`src/rtl/vc_random_stream_gen_pkg.sv`:
```
// Shared definitions for vc_random_stream_gen: seed constants, channel FSM
// states, and the xorshift step / XOR-fold / channel-seed helper functions.
package vc_random_stream_gen_pkg;

    localparam logic [31:0] GOLDEN_SEED   = 32'h9E3779B9;
    localparam logic [31:0] ZERO_SEED_SUB = 32'h1;

    typedef enum logic {
        ST_EMPTY = 1'b0,
        ST_FULL  = 1'b1
    } chan_state_e;

    // One xorshift32 step (13, 17, 5).
    function automatic logic [31:0] xs_step(input logic [31:0] x);
        logic [31:0] y;
        y = x;
        y = y ^ (y << 13);
        y = y ^ (y >> 17);
        y = y ^ (y << 5);
        return y;
    endfunction

    // XOR of consecutive nbits-wide slices starting at bit 0; the top slice
    // is implicitly zero-padded. Only the low nbits of the result are used.
    function automatic logic [31:0] xs_fold(input logic [31:0] x,
                                            input int unsigned nbits);
        logic [31:0] r;
        r = '0;
        for (int unsigned j = 0; j < 32; j++) begin
            r[5'(j % nbits)] = r[5'(j % nbits)] ^ x[5'(j)];
        end
        return r;
    endfunction

    // Per-channel seed; an all-zero state would never leave zero.
    function automatic logic [31:0] chan_seed(input logic [31:0] base,
                                              input int unsigned c);
        logic [31:0] s;
        s = base ^ (32'(c) * GOLDEN_SEED);
        return (s == '0) ? ZERO_SEED_SUB : s;
    endfunction

endpackage

```
`src/rtl/vc_random_stream_gen_channel.sv`:
```
// One channel of vc_random_stream_gen: xorshift state register, one-entry
// output buffer with EMPTY/FULL FSM, and the optional range check enabled by
// VC_RANDOM_STREAM_GEN_RANGE_EN.
module vc_RandomStreamGenChannel
    import vc_random_stream_gen_pkg::*;
#(
    parameter int unsigned p_out_nbits   = 4,
    parameter logic [31:0] p_reset_state = 32'h1
) (
    input  logic                   clk_i,
    input  logic                   reset_i,
    input  logic                   reseed_i,
    input  logic [31:0]            reseed_state_i,
    input  logic [p_out_nbits-1:0] max_val_i,
    output logic                   out_val_o,
    input  logic                   out_rdy_i,
    output logic [p_out_nbits-1:0] out_msg_o
);

    logic [31:0]            state_q;
    logic [31:0]            state_d;
    logic [p_out_nbits-1:0] msg_q;
    chan_state_e            fsm_q;
    logic [p_out_nbits-1:0] fold_w;
    logic [p_out_nbits-1:0] cand;
    logic                   accept;

    assign state_d = xs_step(state_q);
    assign fold_w  = p_out_nbits'(xs_fold(state_q, p_out_nbits));

`ifdef VC_RANDOM_STREAM_GEN_RANGE_EN
    logic [p_out_nbits-1:0] mask;

    // Smallest 2^k-1 covering max_val, then reject candidates above max_val.
    always_comb begin
        mask = '0;
        for (int unsigned i = 0; i < p_out_nbits; i++) begin
            mask[i] = |(max_val_i >> i);
        end
        cand   = fold_w & mask;
        accept = (cand <= max_val_i);
    end
`else
    logic unused_max_val;
    assign unused_max_val = ^max_val_i;

    // Full-range output: every candidate is accepted.
    always_comb begin
        cand   = fold_w;
        accept = 1'b1;
    end
`endif

    // Channel FSM: state steps whenever the buffer is or becomes free.
    always_ff @(posedge clk_i) begin
        if (reset_i) begin
            state_q <= p_reset_state;
            fsm_q   <= ST_EMPTY;
            msg_q   <= '0;
        end else if (reseed_i) begin
            // A concurrent out transfer still completes; its slot is dropped.
            state_q <= reseed_state_i;
            fsm_q   <= ST_EMPTY;
        end else begin
            case (fsm_q)
                ST_EMPTY: begin
                    state_q <= state_d;
                    if (accept) begin
                        msg_q <= cand;
                        fsm_q <= ST_FULL;
                    end
                end
                ST_FULL: begin
                    if (out_rdy_i) begin
                        state_q <= state_d;
                        if (accept) begin
                            msg_q <= cand;
                        end else begin
                            fsm_q <= ST_EMPTY;
                        end
                    end
                end
            endcase
        end
    end

    assign out_val_o = (fsm_q == ST_FULL);
    assign out_msg_o = msg_q;

endmodule

```
`src/rtl/vc_random_stream_gen.sv`:
```
// Multi-channel xorshift random stream source with per-channel val/rdy.
// Range limiting is compiled in with VC_RANDOM_STREAM_GEN_RANGE_EN.
// Top level: per-channel seed derivation and port packing only.
module vc_random_stream_gen
    import vc_random_stream_gen_pkg::*;
#(
    parameter int unsigned p_nchannels = 1,
    parameter int unsigned p_out_nbits = 4,
    parameter logic [31:0] p_seed      = 32'h1
) (
    input  logic                               clk,
    input  logic                               reset,
    input  logic                               seed_val,
    output logic                               seed_rdy,
    input  logic [31:0]                        seed_msg,
    input  logic [p_out_nbits-1:0]             max_val,
    output logic [p_nchannels-1:0]             out_val,
    input  logic [p_nchannels-1:0]             out_rdy,
    output logic [p_nchannels*p_out_nbits-1:0] out_msg
);

    logic reseed;

    assign seed_rdy = 1'b1;
    assign reseed   = seed_val & seed_rdy;

    for (genvar c = 0; c < p_nchannels; c++) begin : g_chan
        logic [31:0] reseed_state;
        assign reseed_state = chan_seed(seed_msg, c);

        vc_RandomStreamGenChannel #(
            .p_out_nbits  (p_out_nbits),
            .p_reset_state(chan_seed(p_seed, c))
        ) u_chan (
            .clk_i         (clk),
            .reset_i       (reset),
            .reseed_i      (reseed),
            .reseed_state_i(reseed_state),
            .max_val_i     (max_val),
            .out_val_o     (out_val[c]),
            .out_rdy_i     (out_rdy[c]),
            .out_msg_o     (out_msg[c*p_out_nbits +: p_out_nbits])
        );
    end

endmodule
```
`config.mk`:
```
export PLATFORM = asap7
export DESIGN_NAME = vc_random_stream_gen
export DESIGN_NICKNAME = d
export VERILOG_FILES = /design/src/rtl/vc_random_stream_gen_pkg.sv /design/src/rtl/vc_random_stream_gen_channel.sv /design/src/rtl/vc_random_stream_gen.sv
export SDC_FILE = /design/constraint.sdc
export NUM_CORES = 1
export LEC_CHECK = 0
export BUFFER_PORTS_ARGS = -buffer_cell BUFx2_ASAP7_75t_R
export CAP_MARGIN = 20
export CORE_MARGIN = 1
export CORE_UTILIZATION = 30
export CORNER = TC
export CTS_BUF_LIST = BUFx8_ASAP7_75t_R BUFx16f_ASAP7_75t_R
export CTS_CLUSTER_DIAMETER = 8
export DETAILED_ROUTE_END_ITERATION = 7
export SYNTH_ARGS = -nofsm -noshare
export SYNTH_HDL_FRONTEND = slang
export SYNTH_HIERARCHICAL = 1
export SYNTH_MINIMUM_KEEP_SIZE = 0
export SYNTH_SLANG_ARGS = --single-unit
```
`constraint.sdc`:
```
# times in ps, capacitances in fF
create_clock -name clk -period 235 [get_ports clk]
set_input_delay 35.25 -clock clk [delete_from_list [all_inputs] [get_ports clk]]
set_output_delay 35.25 -clock clk [all_outputs]
set_load 1 [all_outputs]
```
[Word-level counts from Yosys, hierarchy flattened]
Cells that the tools add are included.
Cells by class
  equality and inequality tests: 2
  multiplexer cells: 6
  bitwise gates (word level): 33
  reduce and logical (&&, ||, !) cells: 3
Operators with widths (number)
  $mux W32: 3
  $pmux W32 S2: 1
  $xor A32 B32 Y32: 2
  $logic_not A32 Y1: 1
  $xor A32 B15 Y32: 1
  $xor A1 B1 Y1: 28
  $pmux W4 S2: 1
  $mux W4: 1
  $ne A3 B3 Y1 const B: 1
  $ne A2 B2 Y1 const B: 1
  $not A1 Y1: 2
  $reduce_and A2 Y1: 1
  $reduce_or A2 Y1: 1
Word-level totals
  register bits after elaboration: 37
  input port bits: 40
  output and inout port bits: 6
  logic and storage cells: 47

[Longest topological paths before layout]
Gate-level depths: netlist (run 1).
  depth in word-level cells: 9
  mapped depth: 7
  mapped depth without buffers: 7

[Modules after synthesis]
Netlist (run 1), hierarchy kept.
Modules (own cells, without submodules)
  vc_RandomStreamGenChannel: times used 1, cells each 292, area each 41.801 µm², seq. area each 10.789 µm²
  vc_random_stream_gen: times used 1, cells each 13, area each 1.225 µm², seq. area each 0.000 µm²

[Worst setup path before layout (run 1)]
OpenSTA, ideal clock, no wires.
  kind: input-to-reg
  start point: input seed_msg[23]
  end point: register g_chan[0].u_chan.state_q[0]
  library setup time: 21.0 ps
  data arrival time: 215.0 ps
  data required time: 214.0 ps
  slack: -1.0 ps
  cell stages on the path: 7
  path buffers: 0
  cells stage by stage: OR4x1 OR5x1 OR4x1 NAND2x1 INVx1 OA211x2 OAI21x1
Between the ends
  cells in the longest elaborated chain, start to end: 3
Ends and longest elaborated chain
  from (decl): RTL line vc_random_stream_gen.sv:15  | input logic [31:0] seed_msg,
  $logic_not A32 Y1: RTL line vc_random_stream_gen_pkg.sv:40  | return (s == '0) ? ZERO_SEED_SUB : s;
  $mux W32: RTL line vc_random_stream_gen_pkg.sv:40
  named net g_chan[0].reseed_state[0]: RTL line vc_random_stream_gen.sv:28  | logic [31:0] reseed_state;
  $mux W32: RTL line vc_random_stream_gen_channel.sv:60  | end else if (reseed_i) begin
  to (signal assigned): RTL line vc_random_stream_gen_channel.sv:57  | state_q <= p_reset_state;
  to (signal assigned): RTL line vc_random_stream_gen_channel.sv:62  | state_q <= reseed_state_i;
  to (signal assigned): RTL line vc_random_stream_gen_channel.sv:67  | state_q <= state_d;
  to (decl): RTL line vc_random_stream_gen_channel.sv:20  | logic [31:0] state_q;
The timed path passes the listed nets, and every way through them passes these cells.
A chain may end at the register's enable or synchronous reset.

[Worst setup path in the final report (run 1)]
  start point: register g_chan[0].u_chan.state_q[13]
  end point: register g_chan[0].u_chan.state_q[9]
Between the ends
  cells in the longest elaborated chain, start to end: 6
Ends and longest elaborated chain
  $xor A32 B32 Y32 *: RTL line vc_random_stream_gen_pkg.sv:17  | y = y ^ (y << 13);
  $xor A32 B15 Y32 *: RTL line vc_random_stream_gen_pkg.sv:18  | y = y ^ (y >> 17);
  $xor A32 B32 Y32 *: RTL line vc_random_stream_gen_pkg.sv:19  | y = y ^ (y << 5);
  $mux W32: RTL line vc_random_stream_gen_channel.sv:74  | if (out_rdy_i) begin
  $pmux W32 S2 *: RTL line vc_random_stream_gen_channel.sv:65  | case (fsm_q)
  $mux W32 *: RTL line vc_random_stream_gen_channel.sv:60
Mark *: on every way between the ends. The rest lies on a longest branch, timed or not. The select of a mux whose other input is x is not followed.

==> results of run 1 <==
-- worst min path at each step --
stage	to	slack [ps]	cells after the start
5_1_grt	g_chan[0].u_chan/state_q[15]	15	3
3_3_place_gp	g_chan[0].u_chan/state_q[15]	66	3
6_report	g_chan[0].u_chan/state_q[15]	14	3
2_1_floorplan	g_chan[0].u_chan/state_q[15]	43	2
3_5_place_dp	g_chan[0].u_chan/state_q[15]	67	3
4_1_cts	g_chan[0].u_chan/state_q[15]	14	3
-- routing by layer --
layer  vias up  part of all wire, %  global-route usage (%)
M1        1112                    -                       -
M2        1679                   43                   14.71
M3         164                   45                   11.37
M4          24                  9.4                   1.981
M5           0                  2.2                   1.280
M6           0                    0                       0
M7           -                    0                       0
-- cell families after synthesis --
kind of cell | Yosys count | share of synthesized area (%)
AOI/OAI and AO/OA | 43 | 11.39
xor gates and xnor gates | 92 | 35.72
buffers and inverters | 27 | 4.236
DFF | 37 | 25.08
and+or+nand+nor | 105 | 23.48
other | 1 | 0.1017
-- final cells by class --
class | instances | area [sq um] | area share [%]
Tap cell | 88 | 2.566 | 4.835
Clock buffer | 7 | 1.225 | 2.308
Sequential cell | 37 | 10.82 | 20.38
Timing Repair Buffer | 89 | 7.436 | 14.01
Tie cell | 1 | 0.04374 | 0.08242
Clock inverter | 1 | 0.05832 | 0.1099
Inverter | 10 | 0.4666 | 0.8791
Multi-Input combinational cell | 241 | 30.46 | 57.39
-- placed cells by master, fill, tap and decap left out --
| master | n |
|---|---|
| OR5x1_ASAP7_75t_R | 4 |
| TIEHIx1_ASAP7_75t_R | 1 |
| OR2x2_ASAP7_75t_R | 4 |
| NOR2x1_ASAP7_75t_R | 20 |
| BUFx8_ASAP7_75t_R | 7 |
| BUFx3_ASAP7_75t_R | 45 |
| INVx1_ASAP7_75t_R | 9 |
| XNOR2x2_ASAP7_75t_R | 43 |
| OAI21x1_ASAP7_75t_R | 2 |
| OR4x1_ASAP7_75t_R | 5 |
| DFFHQNx1_ASAP7_75t_R | 35 |
| XOR2x1_ASAP7_75t_R | 3 |
| AND2x2_ASAP7_75t_R | 1 |
| XNOR2x1_ASAP7_75t_R | 39 |
| NOR2x2_ASAP7_75t_R | 11 |
| AOI211x1_ASAP7_75t_R | 1 |
| OR2x6_ASAP7_75t_R | 1 |
| DFFHQNx2_ASAP7_75t_R | 2 |
| NAND2x1_ASAP7_75t_R | 31 |
| BUFx6f_ASAP7_75t_R | 4 |
| AND3x1_ASAP7_75t_R | 1 |
| OA21x2_ASAP7_75t_R | 4 |
| INVx2_ASAP7_75t_R | 1 |
| INVx3_ASAP7_75t_R | 1 |
| OA211x2_ASAP7_75t_R | 32 |
| AO21x1_ASAP7_75t_R | 4 |
| BUFx2_ASAP7_75t_R | 40 |
| OR3x1_ASAP7_75t_R | 28 |
| XOR2x2_ASAP7_75t_R | 7 |
-- repair_timing --
action,in CTS,in global routing
cloned,0,1
endpoints found under the setup margin,1,11
pin swaps,1,5
setup buffers,0,2
resized for setup,0,2
-- worst max-delay path, cell delays in order (launching register included) --
cell	delay [ps]
DFFHQNx1_ASAP7_75t_R	69
XNOR2x2_ASAP7_75t_R	51
XNOR2x1_ASAP7_75t_R	29
XNOR2x1_ASAP7_75t_R	24
OA211x2_ASAP7_75t_R	36
NOR2x2_ASAP7_75t_R	10
-- power by group --
group          total, mW  switching [mW]  leakage [nW]  internal (mW)
combinational       1.06           0.428          31.6          0.631
sequential         0.347          0.0588          8.50          0.288
clock              0.171          0.0691          1.72          0.102
total               1.58           0.555          41.9           1.02
-- through the flow --
stage	util [%]	setup WS [ps]	hold WS, ps
after floorplan	-	1.294	42.85
after global placement	36.32	-24.02	66.11
after detailed placement	36.32	-24.53	66.61
after CTS	37.23	0.7179	13.86
after global routing	37.43	-4.506	14.70
final	37.43	1.052	13.86
-- registers in the layout, indices dropped and copies added (netlist names) --
register	cells
g_chan.u_chan/out_val_o	1
g_chan.u_chan/state_q	32
g_chan.u_chan/out_msg_o	4
==> reports/summary.txt, run 1 <==
FLOORPLAN
--------------------------------------------------------------------------------------------------
Floorplan die width                                                                       13.98 um
Site Rows                                                                                       44
Full die area                                                                          195.3 sq um
Die boundary height                                                                       13.98 um
Number of ports placed on the die boundary                                                      46
Area of the core region                                                                141.8 sq um
Initial core utilization                                                                    30.35%

LOGIC SYNTHESIS
--------------------------------------------------------------------------------------------------
Yosys cell types                                                                                26
Syn Inst Count                                                                                 305
Area share of the largest cell type after synthesis                                         25.08%
Most used flip-flop cell after synthesis                                              DFFHQNx1_ASAP7_75t_R
Area of the mapped netlist                                                             43.03 sq um
Most instantiated library cell after synthesis                                        XNOR2x2_ASAP7_75t_R
Syn nets                                                                                       345
Synth Area per Inst                                                                   0.1411 sq um
Synth area leaders                                                                    DFFHQNx1_ASAP7_75t_R, XNOR2x2_ASAP7_75t_R, XNOR2x1_ASAP7_75t_R
Async set-or-reset flop fraction in the synthesized netlist                                     0%
Dominant cell type by area after synthesis                                            DFFHQNx1_ASAP7_75t_R
Syn. warnings                                                                                   33
Post-synthesis register bit count                                                               37
Sequential share of the synthesized area                                                    25.08%
List of most frequent post-synthesis cells                                            XNOR2x2_ASAP7_75t_R, XNOR2x1_ASAP7_75t_R, DFFHQNx1_ASAP7_75t_R

STA
--------------------------------------------------------------------------------------------------
TNS Setup                                                                                     0 ps
Final period demand of the worst path                                                     233.9 ps
Unrepaired setup endpoints after global routing                                               true
Max Clock Skew                                                                            2.617 ps
Worst slew margin                                                                           71.48%
Final slew viol count                                                                            0
Ratio of final minimum period to clock period                                               99.55%
Slew of the pin with the lowest slew margin                                               91.27 ps
Final number of hold-violating endpoints                                                         0
Final setup fails                                                                                0
F_max                                                                                    4.274 GHz

WORST SETUP PATH
--------------------------------------------------------------------------------------------------
R2r endpoint                                                                          g_chan[0].u_chan/state_q[9]
CP Data Required Time                                                                       270 ps
Depth of the most critical reg-to-reg path                                                       5
Launching point of the worst reg2reg path                                             g_chan[0].u_chan/state_q[13]
Timing endpoint of the critical path                                                  g_chan[0].u_chan/state_q[9]
Data arrival time of the critical path                                                      269 ps
Launch point of the critical path                                                     g_chan[0].u_chan/state_q[13]
Worst Path Class, Setup                                                                 reg -> reg
FF-to-FF setup slack                                                                          1 ps
Worst setup EP type                                                                           flop
Setup crit start kind                                                                         flop
Max Fanout on Critical Path                                                                      3

FINAL LAYOUT
--------------------------------------------------------------------------------------------------
Antenna cell count                                                                               0
Fill cell total of the finished layout                                                         691
Fraction of layout cells with a size suffix above 1                                         52.59%
Post-route cell area                                                                   53.07 sq um
Nets                                                                                           425
Count of non-filler cells in the finished layout                                               474
Growth of design area from synthesis to finish                                              23.35%

PLACE
--------------------------------------------------------------------------------------------------
Placed Instance Area                                                                   51.50 sq um
Routability congestion estimate from global placement                                       0.5420
Half-perimeter wire length after detailed placement                                       749.5 um
Port buffer count                                                                               40
Placed Cells incl. Taps                                                                        463

CTS
--------------------------------------------------------------------------------------------------
Worst-case clock buffer depth                                                                    2
Clock transition time at the flip-flop clock pins of the worst setup and hold paths          16 ps
Number of H-tree branching levels                                                                2
Clock sinks                                                                                     37
Hold-fix buffer count after cts                                                                  0
Number of buffers created by CTS                                                                 5
Clock network latency to the later pin of the worst-skew pair                                48 ps
Buffer type at the clock tree root                                                    BUFx8_ASAP7_75t_R
Clock tree from TritonCTS                                                                     done

ROUTING
--------------------------------------------------------------------------------------------------
M2 wire length                                                                              418 um
DR pass1 iterations                                                                              2
M3 wire length                                                                              445 um
Antenna-violating nets left                                                                      0
M4 Routed Length                                                                             92 um
Routed wirelength normalized by instance count                                            2.065 um
Total number of vias                                                                          2979
Number of vias per cell                                                                      6.285
Drt initial violations                                                                          58
WL final                                                                                    979 um
DRC Markers                                                                                      0

POWER AND IR DROP
--------------------------------------------------------------------------------------------------
P per Cell Area                                                                       29700 nW/um^2
Leakage power of the design                                                               41.86 nW
Worst vdd ir                                                                            0.005604 V
Tot Pwr                                                                                   1.576 mW

FLOW RUN
--------------------------------------------------------------------------------------------------
Number of max-cap violations                                                                     0

WORST HOLD PATH
--------------------------------------------------------------------------------------------------
Hold/Removal Path Class                                                                  in -> reg
Hold path startpoint                                                                  seed_msg[15]

GLOBAL ROUTE
--------------------------------------------------------------------------------------------------
Wire length of the first global-routing pass                                               1451 um
Via count of the first global-routing pass                                                    2826
Aggregate global-route resource usage                                                       6.039%
Leftover overflow at the end of global routing                                                   0
Pin count of the biggest net entering global routing                                            35

RUN STATUS
--------------------------------------------------------------------------------------------------
Run status                                                                               completed

Note: power is estimated with default switching activity, not from simulation.
==> run 2: changes to the inputs <==
--- a/config.mk
+++ b/config.mk
@@ -7,12 +7,14 @@
 export LEC_CHECK = 0
 export BUFFER_PORTS_ARGS = -buffer_cell BUFx2_ASAP7_75t_R
 export CAP_MARGIN = 20
+export CORE_ASPECT_RATIO = 1.1
 export CORE_MARGIN = 1
 export CORE_UTILIZATION = 30
 export CORNER = TC
 export CTS_BUF_LIST = BUFx8_ASAP7_75t_R BUFx16f_ASAP7_75t_R
 export CTS_CLUSTER_DIAMETER = 8
 export DETAILED_ROUTE_END_ITERATION = 7
+export PLACE_DENSITY = 0.59
 export SYNTH_ARGS = -nofsm -noshare
 export SYNTH_HDL_FRONTEND = slang
 export SYNTH_HIERARCHICAL = 1
==> run 2 against run 1 <==
Against the previous run:
- register-to-register slack improved by 3 ps
- sequential cell count unchanged
- largest power group unchanged
- clock-buffer cell count is 2 lower
- first-iteration DRC count unchanged
- combinational power about the same
- clock skew is 0.15 ps lower
- highest routed layer unchanged
- sequential power down 1%
- total power is 2.1% lower
- setup slack improved by 2.8 ps
- sequential share of layout area rose by 0.11 points
==> reports/summary.txt, run 2 (synthesis results as in run 1) <==
ROUTING
--------------------------------------------------------------------------------------------------
M3 wire length                                                                              464 um
DRC Markers                                                                                      0
Total number of vias                                                                          2876
Drt initial violations                                                                          58
M2 wire length                                                                              392 um
M4 Routed Length                                                                             60 um
Antenna-violating nets left                                                                      0
WL final                                                                                    945 um
Number of vias per cell                                                                      6.042
Routed wirelength normalized by instance count                                            1.985 um
DR pass1 iterations                                                                              3

CTS
--------------------------------------------------------------------------------------------------
Number of H-tree branching levels                                                                2
Worst-case clock buffer depth                                                                    2
Clock network latency to the later pin of the worst-skew pair                                48 ps
Clock tree from TritonCTS                                                                     done
Clock sinks                                                                                     37
Clock transition time at the flip-flop clock pins of the worst setup and hold paths          15 ps
Buffer type at the clock tree root                                                    BUFx8_ASAP7_75t_R
Hold-fix buffer count after cts                                                                  0
Number of buffers created by CTS                                                                 5

STA
--------------------------------------------------------------------------------------------------
Final setup fails                                                                                0
Unrepaired setup endpoints after global routing                                              false
Max Clock Skew                                                                            2.470 ps
Worst slew margin                                                                           62.41%
Slew of the pin with the lowest slew margin                                               120.3 ps
Ratio of final minimum period to clock period                                               98.34%
Final number of hold-violating endpoints                                                         0
F_max                                                                                    4.327 GHz
Final slew viol count                                                                            0
Final period demand of the worst path                                                     231.1 ps
Post-layout worst setup margin                                                            3.902 ps

FINAL LAYOUT
--------------------------------------------------------------------------------------------------
Count of non-filler cells in the finished layout                                               476
Register bank with the most flops                                                     g_chan.u_chan/state_q
Commonest cells after routing, fill and taps aside                                    BUFx3_ASAP7_75t_R, XNOR2x2_ASAP7_75t_R, BUFx2_ASAP7_75t_R, XNOR2x1_ASAP7_75t_R, DFFHQNx1_ASAP7_75t_R
Antenna cell count                                                                               0
Leading cell type in the layout, fill and taps excluded                               BUFx3_ASAP7_75t_R
Growth of design area from synthesis to finish                                              22.53%
Flip-flop count of the largest register after layout                                            32
Fraction of layout cells with a size suffix above 1                                         51.30%
Fill cell total of the finished layout                                                         675
Nets                                                                                           423

FLOW RUN
--------------------------------------------------------------------------------------------------
Number of max-cap violations                                                                     0

GLOBAL ROUTE
--------------------------------------------------------------------------------------------------
Leftover overflow at the end of global routing                                                   0
Pin count of the biggest net entering global routing                                            35
Via count of the first global-routing pass                                                    2828
Aggregate global-route resource usage                                                       6.155%
Wire length of the first global-routing pass                                               1477 um

WORST SETUP PATH
--------------------------------------------------------------------------------------------------
Setup crit start kind                                                                         flop
Worst setup EP type                                                                           flop
Depth of the most critical reg-to-reg path                                                       5
Max Fanout on Critical Path                                                                      3
Worst Path Class, Setup                                                                 reg -> reg
FF-to-FF setup slack                                                                          4 ps
Launching point of the worst reg2reg path                                             g_chan[0].u_chan/state_q[13]
Data arrival time of the critical path                                                      266 ps
R2r endpoint                                                                          g_chan[0].u_chan/state_q[9]
CP Data Required Time                                                                       270 ps

FLOORPLAN
--------------------------------------------------------------------------------------------------
Site Rows                                                                                       46
Floorplan die width                                                                       13.42 um
Number of ports placed on the die boundary                                                      46
Full die area                                                                          195.4 sq um
Die boundary height                                                                       14.56 um
Initial core utilization                                                                    30.55%
Area of the core region                                                                140.8 sq um

WORST HOLD PATH
--------------------------------------------------------------------------------------------------
Hold path startpoint                                                                  seed_msg[15]
Number of cells traversed by the worst hold path                                                 3
Hold/Removal Path Class                                                                  in -> reg
Min-Delay Endpoint                                                                    g_chan[0].u_chan/state_q[15]

POWER AND IR DROP
--------------------------------------------------------------------------------------------------
Tot Pwr                                                                                   1.543 mW
Leakage power of the design                                                               41.17 nW
P per Cell Area                                                                       29270 nW/um^2
Worst vdd ir                                                                            0.005515 V

PLACE
--------------------------------------------------------------------------------------------------
Routability congestion estimate from global placement                                       0.5646
Placed Cells incl. Taps                                                                        468
Half-perimeter wire length after detailed placement                                       756.8 um
Port buffer count                                                                               40
Worst slack at placement                                                                 -27.14 ps

RUN STATUS
--------------------------------------------------------------------------------------------------
Run status                                                                               completed

## run 2: cell types whose count changed in the layout (fill, tap and decap cells not counted)
cell                  previous run  this run
INVx2_ASAP7_75t_R                1         0
BUFx8_ASAP7_75t_R                7         5
INVx1_ASAP7_75t_R                9        12
OR2x2_ASAP7_75t_R                4         3
BUFx3_ASAP7_75t_R               45        44
DFFHQNx2_ASAP7_75t_R             2         1
DFFHQNx1_ASAP7_75t_R            35        36
## run 2: through the flow
stage | setup TNS (ps) | hold slack [ps] | utilization (%) | instance area [sq um]
finish | 0 | 15.13 | 37.43 | 52.72
global route | 0 | 13.62 | 37.43 | 52.72
CTS | 0 | 14.36 | 37.42 | 52.71
detailed placement | -28.41 | 66.62 | 36.71 | 51.70
global placement | -26.35 | 66.71 | 36.71 | 51.70
floorplan | 0 | 42.85 | - | 43.03
## run 2: where the power goes
group,internal [mW],switching (mW),leakage [nW]
Combinational,0.630,0.430,31.5
Clock,0.0748,0.0655,1.27
Sequential,0.288,0.0550,8.44
Total,0.992,0.551,41.2
## run 2: area by class of cell
type | instances | area (sq um) | area share, %
repair buffers | 88 | 7.348 | 13.94
well taps | 92 | 2.683 | 5.088
tie cells | 1 | 0.04374 | 0.08296
clock inverters | 3 | 0.1312 | 0.2489
multi-input cells | 240 | 30.37 | 57.60
inverters | 10 | 0.4666 | 0.8850
clock buffers | 5 | 0.8748 | 1.659
flip-flops and latches | 37 | 10.80 | 20.49
## run 2: worst max-delay path by stage
stage                                       startpoint                      endpoint  slack (ps)  cells after the start
after global placement                     seed_msg[5]   g_chan[0].u_chan/state_q[0]         -26                      8
final                     g_chan[0].u_chan/state_q[13]   g_chan[0].u_chan/state_q[9]           4                      5
after detailed placement                   seed_msg[5]   g_chan[0].u_chan/state_q[0]         -27                      8
after floorplan                           seed_msg[23]   g_chan[0].u_chan/state_q[0]           1                      7
after CTS                 g_chan[0].u_chan/state_q[17]   g_chan[0].u_chan/state_q[5]           4                      5
after global routing      g_chan[0].u_chan/state_q[18]  g_chan[0].u_chan/state_q[19]         0.4                      5
## run 2: worst max-delay path, stage by stage, from the launching register on
cell,delay (ps)
DFFHQNx1_ASAP7_75t_R,66
XNOR2x2_ASAP7_75t_R,51
XNOR2x1_ASAP7_75t_R,29
XNOR2x1_ASAP7_75t_R,24
OA211x2_ASAP7_75t_R,36
NOR2x2_ASAP7_75t_R,10
## run 2: repair_timing
item                                    CTS  global route
setup buffers                             0             0
gates resized for setup                   0             1
endpoints found under the setup margin    0             1
## run 2: per-layer routing
metal	share of wire [%]	track usage (%)
M7	0	0
M3	49	12.24
M4	6.3	1.662
M5	2.9	1.511
M2	41	14.43
M6	0	0
==> run 3: changes to the inputs <==
--- a/config.mk
+++ b/config.mk
@@ -17,6 +17,4 @@
 export PLACE_DENSITY = 0.59
 export SYNTH_ARGS = -nofsm -noshare
 export SYNTH_HDL_FRONTEND = slang
-export SYNTH_HIERARCHICAL = 1
-export SYNTH_MINIMUM_KEEP_SIZE = 0
 export SYNTH_SLANG_ARGS = --single-unit
==> run 3 against run 2 <==
Against the previous run:
- cell area is 9.0% lower
- wire length is 3.9% lower
- sequential share of layout area is 2.0 points higher
- global-route usage hardly changed
- sequential power is 15% higher
- critical path depth stayed put
- via count is 6.1% lower
- clock skew is 0.39 ps higher
- first-iteration DRC count is 24% lower
- total power is 16% higher
==> reports/summary.txt, run 3 <==
FLOORPLAN
--------------------------------------------------------------------------------------------------
Floorplan die width                                                                       13.04 um
Area of the core region                                                                130.2 sq um
Full die area                                                                          184.3 sq um
Site Rows                                                                                       44
Number of ports placed on the die boundary                                                      46
Die boundary height                                                                       14.14 um
Initial core utilization                                                                    30.87%

ROUTING
--------------------------------------------------------------------------------------------------
Number of vias per cell                                                                      6.358
Antenna-violating nets left                                                                      0
WL final                                                                                    908 um
M3 wire length                                                                              439 um
M2 wire length                                                                              377 um
DRC Markers                                                                                      0
Drt initial violations                                                                          44
M4 Routed Length                                                                             68 um
Routed wirelength normalized by instance count                                            2.136 um
DR top layer                                                                                    M5
Total number of vias                                                                          2702
DR pass1 iterations                                                                              3

CTS
--------------------------------------------------------------------------------------------------
Clock tree from TritonCTS                                                                     done
Buffer type at the clock tree root                                                    BUFx8_ASAP7_75t_R
Clock sinks                                                                                     37
Number of buffers created by CTS                                                                 5
Clock transition time at the flip-flop clock pins of the worst setup and hold paths          16 ps
Number of H-tree branching levels                                                                2
Worst-case clock buffer depth                                                                    2
Post-CTS Setup Repair Bufs                                                                       0
Hold-fix buffer count after cts                                                                  0
Post-CTS resize count                                                                            0
Clock network latency to the later pin of the worst-skew pair                                48 ps

LOGIC SYNTHESIS
--------------------------------------------------------------------------------------------------
Yosys cell types                                                                                22
Area of the mapped netlist                                                             40.20 sq um
Synth area leaders                                                                    XNOR2x2_ASAP7_75t_R, DFFHQNx1_ASAP7_75t_R, OA21x2_ASAP7_75t_R
Syn nets                                                                                       321
Dominant cell type by area after synthesis                                            XNOR2x2_ASAP7_75t_R
Syn. warnings                                                                                    1
Async set-or-reset flop fraction in the synthesized netlist                                     0%
Area share of the largest cell type after synthesis                                         32.72%
Synth Area per Inst                                                                   0.1430 sq um
List of most frequent post-synthesis cells                                            XNOR2x2_ASAP7_75t_R, DFFHQNx1_ASAP7_75t_R, OA21x2_ASAP7_75t_R
Post-synthesis register bit count                                                               37
Most used flip-flop cell after synthesis                                              DFFHQNx1_ASAP7_75t_R
Syn Inst Count                                                                                 281
Most instantiated library cell after synthesis                                        XNOR2x2_ASAP7_75t_R
Sequential share of the synthesized area                                                    26.84%

POWER AND IR DROP
--------------------------------------------------------------------------------------------------
Leakage power of the design                                                               37.51 nW
Switching power share of the total                                                          32.43%
Internal power summed over all cells                                                      1.206 mW
Register share of total power                                                                22.0%
P per Cell Area                                                                       37210 nW/um^2
Clock share of power                                                                          8.6%
Worst vdd ir                                                                             0.01071 V
Power spent charging and discharging nets                                                0.5789 mW
Part of the power in combinational logic                                                     69.4%

FINAL LAYOUT
--------------------------------------------------------------------------------------------------
Flip-flop count of the largest register after layout                                            32
Register bank with the most flops                                                     g_chan.u_chan.state_q
Antenna cell count                                                                               0
Nets                                                                                           377
Fraction of layout cells with a size suffix above 1                                         61.42%
Core Util, Final                                                                            36.83%
Commonest cells after routing, fill and taps aside                                    XNOR2x2_ASAP7_75t_R, BUFx2_ASAP7_75t_R, DFFHQNx1_ASAP7_75t_R, OA21x2_ASAP7_75t_R
Growth of design area from synthesis to finish                                              19.33%
Count of non-filler cells in the finished layout                                               425
Leading cell type in the layout, fill and taps excluded                               XNOR2x2_ASAP7_75t_R

STA
--------------------------------------------------------------------------------------------------
Slew of the pin with the lowest slew margin                                               113.7 ps
F_max                                                                                    4.360 GHz
Final period demand of the worst path                                                     229.3 ps
TNS Setup                                                                                     0 ps
Final worst hold slack                                                                    24.64 ps
Unrepaired setup endpoints after global routing                                              false
Final number of hold-violating endpoints                                                         0
Ratio of final minimum period to clock period                                               97.59%
Final setup fails                                                                                0
Final slew viol count                                                                            0
Worst slew margin                                                                           64.46%
Max Clock Skew                                                                            2.858 ps

PLACE
--------------------------------------------------------------------------------------------------
Port buffer count                                                                               40
Routability congestion estimate from global placement                                       0.5509
Placed Cells incl. Taps                                                                        418
Half-perimeter wire length after detailed placement                                       711.7 um

WORST SETUP PATH
--------------------------------------------------------------------------------------------------
Max Fanout on Critical Path                                                                      3
Worst Path Class, Setup                                                                 reg -> reg
Worst setup EP type                                                                           flop
Launching point of the worst reg2reg path                                             g_chan[0].u_chan.state_q[12]
Data arrival time of the critical path                                                      271 ps
Setup crit start kind                                                                         flop
FF-to-FF setup slack                                                                          6 ps
Largest stage delay on the critical path                                                     64 ps
Critical Path, Cell by Cell                                                           XNOR2x2 -> XNOR2x2 -> NOR2x1 -> XNOR2x2 -> OA211x2
Slowest stage cell on the critical path                                               DFFHQNx1_ASAP7_75t_R
Launch point of the critical path                                                     g_chan[0].u_chan.state_q[12]
CP Data Required Time                                                                       277 ps
Critical path's most frequent cell                                                    XNOR2x2_ASAP7_75t_R

GLOBAL ROUTE
--------------------------------------------------------------------------------------------------
Pin count of the biggest net entering global routing                                            25
Wire length of the first global-routing pass                                               1366 um
Via count of the first global-routing pass                                                    2520
Aggregate global-route resource usage                                                       6.168%
Leftover overflow at the end of global routing                                                   0

WORST HOLD PATH
--------------------------------------------------------------------------------------------------
Hold path startpoint                                                                   seed_msg[0]
Hold/Removal Path Class                                                                  in -> reg

FLOW RUN
--------------------------------------------------------------------------------------------------
Number of max-cap violations                                                                     0

RUN STATUS
--------------------------------------------------------------------------------------------------
Run status                                                                               completed

run 3: changes by cell type after synthesis, sizes merged, moves of 2 or more:
cell / change
OA211: -22
NOR2: -10
OAI21: -2
OA21: +18
OA222: +6
AO22: +3
OAI22: +15
NAND2: -11
AO21: +2
BUF: -2
INV: +7
OR3: -26
run 3: power groups by stage:
stage	logic, mW	registers, mW	clock network (mW)
finish	1.24	0.393	0.153
global route	1.29	0.399	0.160
CTS	1.24	0.394	0.154
detailed placement	1.24	0.400	0
global placement	1.24	0.400	0
floorplan	1.10	0.395	0
run 3: final timing paths:
path	to	depth (start not counted)
setup / recovery	g_chan[0].u_chan.state_q[30]	5
hold / removal	g_chan[0].u_chan.state_q[0]	4
setup reg to reg	g_chan[0].u_chan.state_q[30]	5
hold reg to reg	g_chan[0].u_chan.state_q[20]	2
run 3: cells by family (layout without fill, tap and decap cells):
group                  Yosys count  count (layout)  synth area share, %
XOR/XNOR                        91              91                36.31
AO/OA/AOI/OAI                   62              62                18.86
AND/OR/NAND/NOR                 58              58                13.20
flip-flops                      37              37                26.84
buffers and inverters           32              88                4.679
other                            1               1               0.1088
run 3: critical path: cells and delay by family (launching register included):
kind / cells / cell delay [ps]
AO/OA/AOI/OAI: 1 / 31
XOR/XNOR: 3 / 115
flip-flops: 1 / 64
AND/OR/NAND/NOR: 1 / 13
run 3: stage by stage:
step | total power, mW | setup slack, ps | cell area (sq um)
after floorplan | 1.493 | 14.50 | 40.20
after global placement | 1.638 | -2.859 | 46.87
after detailed placement | 1.640 | -3.684 | 46.87
after CTS | 1.791 | 5.172 | 47.97
after global routing | 1.846 | 1.238 | 47.97
final | 1.785 | 5.666 | 47.97
run 3: area by class of cell:
| cell class | count | area [sq um] |
|---|---|---|
| Tie cell | 1 | 0.04374 |
| Inverter | 17 | 0.7436 |
| Fill cell | 626 | 82.26 |
| Clock inverter | 1 | 0.04374 |
| Multi-Input combinational cell | 211 | 27.48 |
| Timing Repair Buffer | 64 | 5.249 |
| Sequential cell | 37 | 10.79 |
| Tap cell | 88 | 2.566 |
| Clock buffer | 6 | 1.050 |
run 3: routing by layer:
metal,vias to the layer above,track usage (%)
M1,1050,-
M2,1494,14.60
M3,133,12.16
M4,25,1.890
M5,0,1.280
M6,0,0
M7,-,0
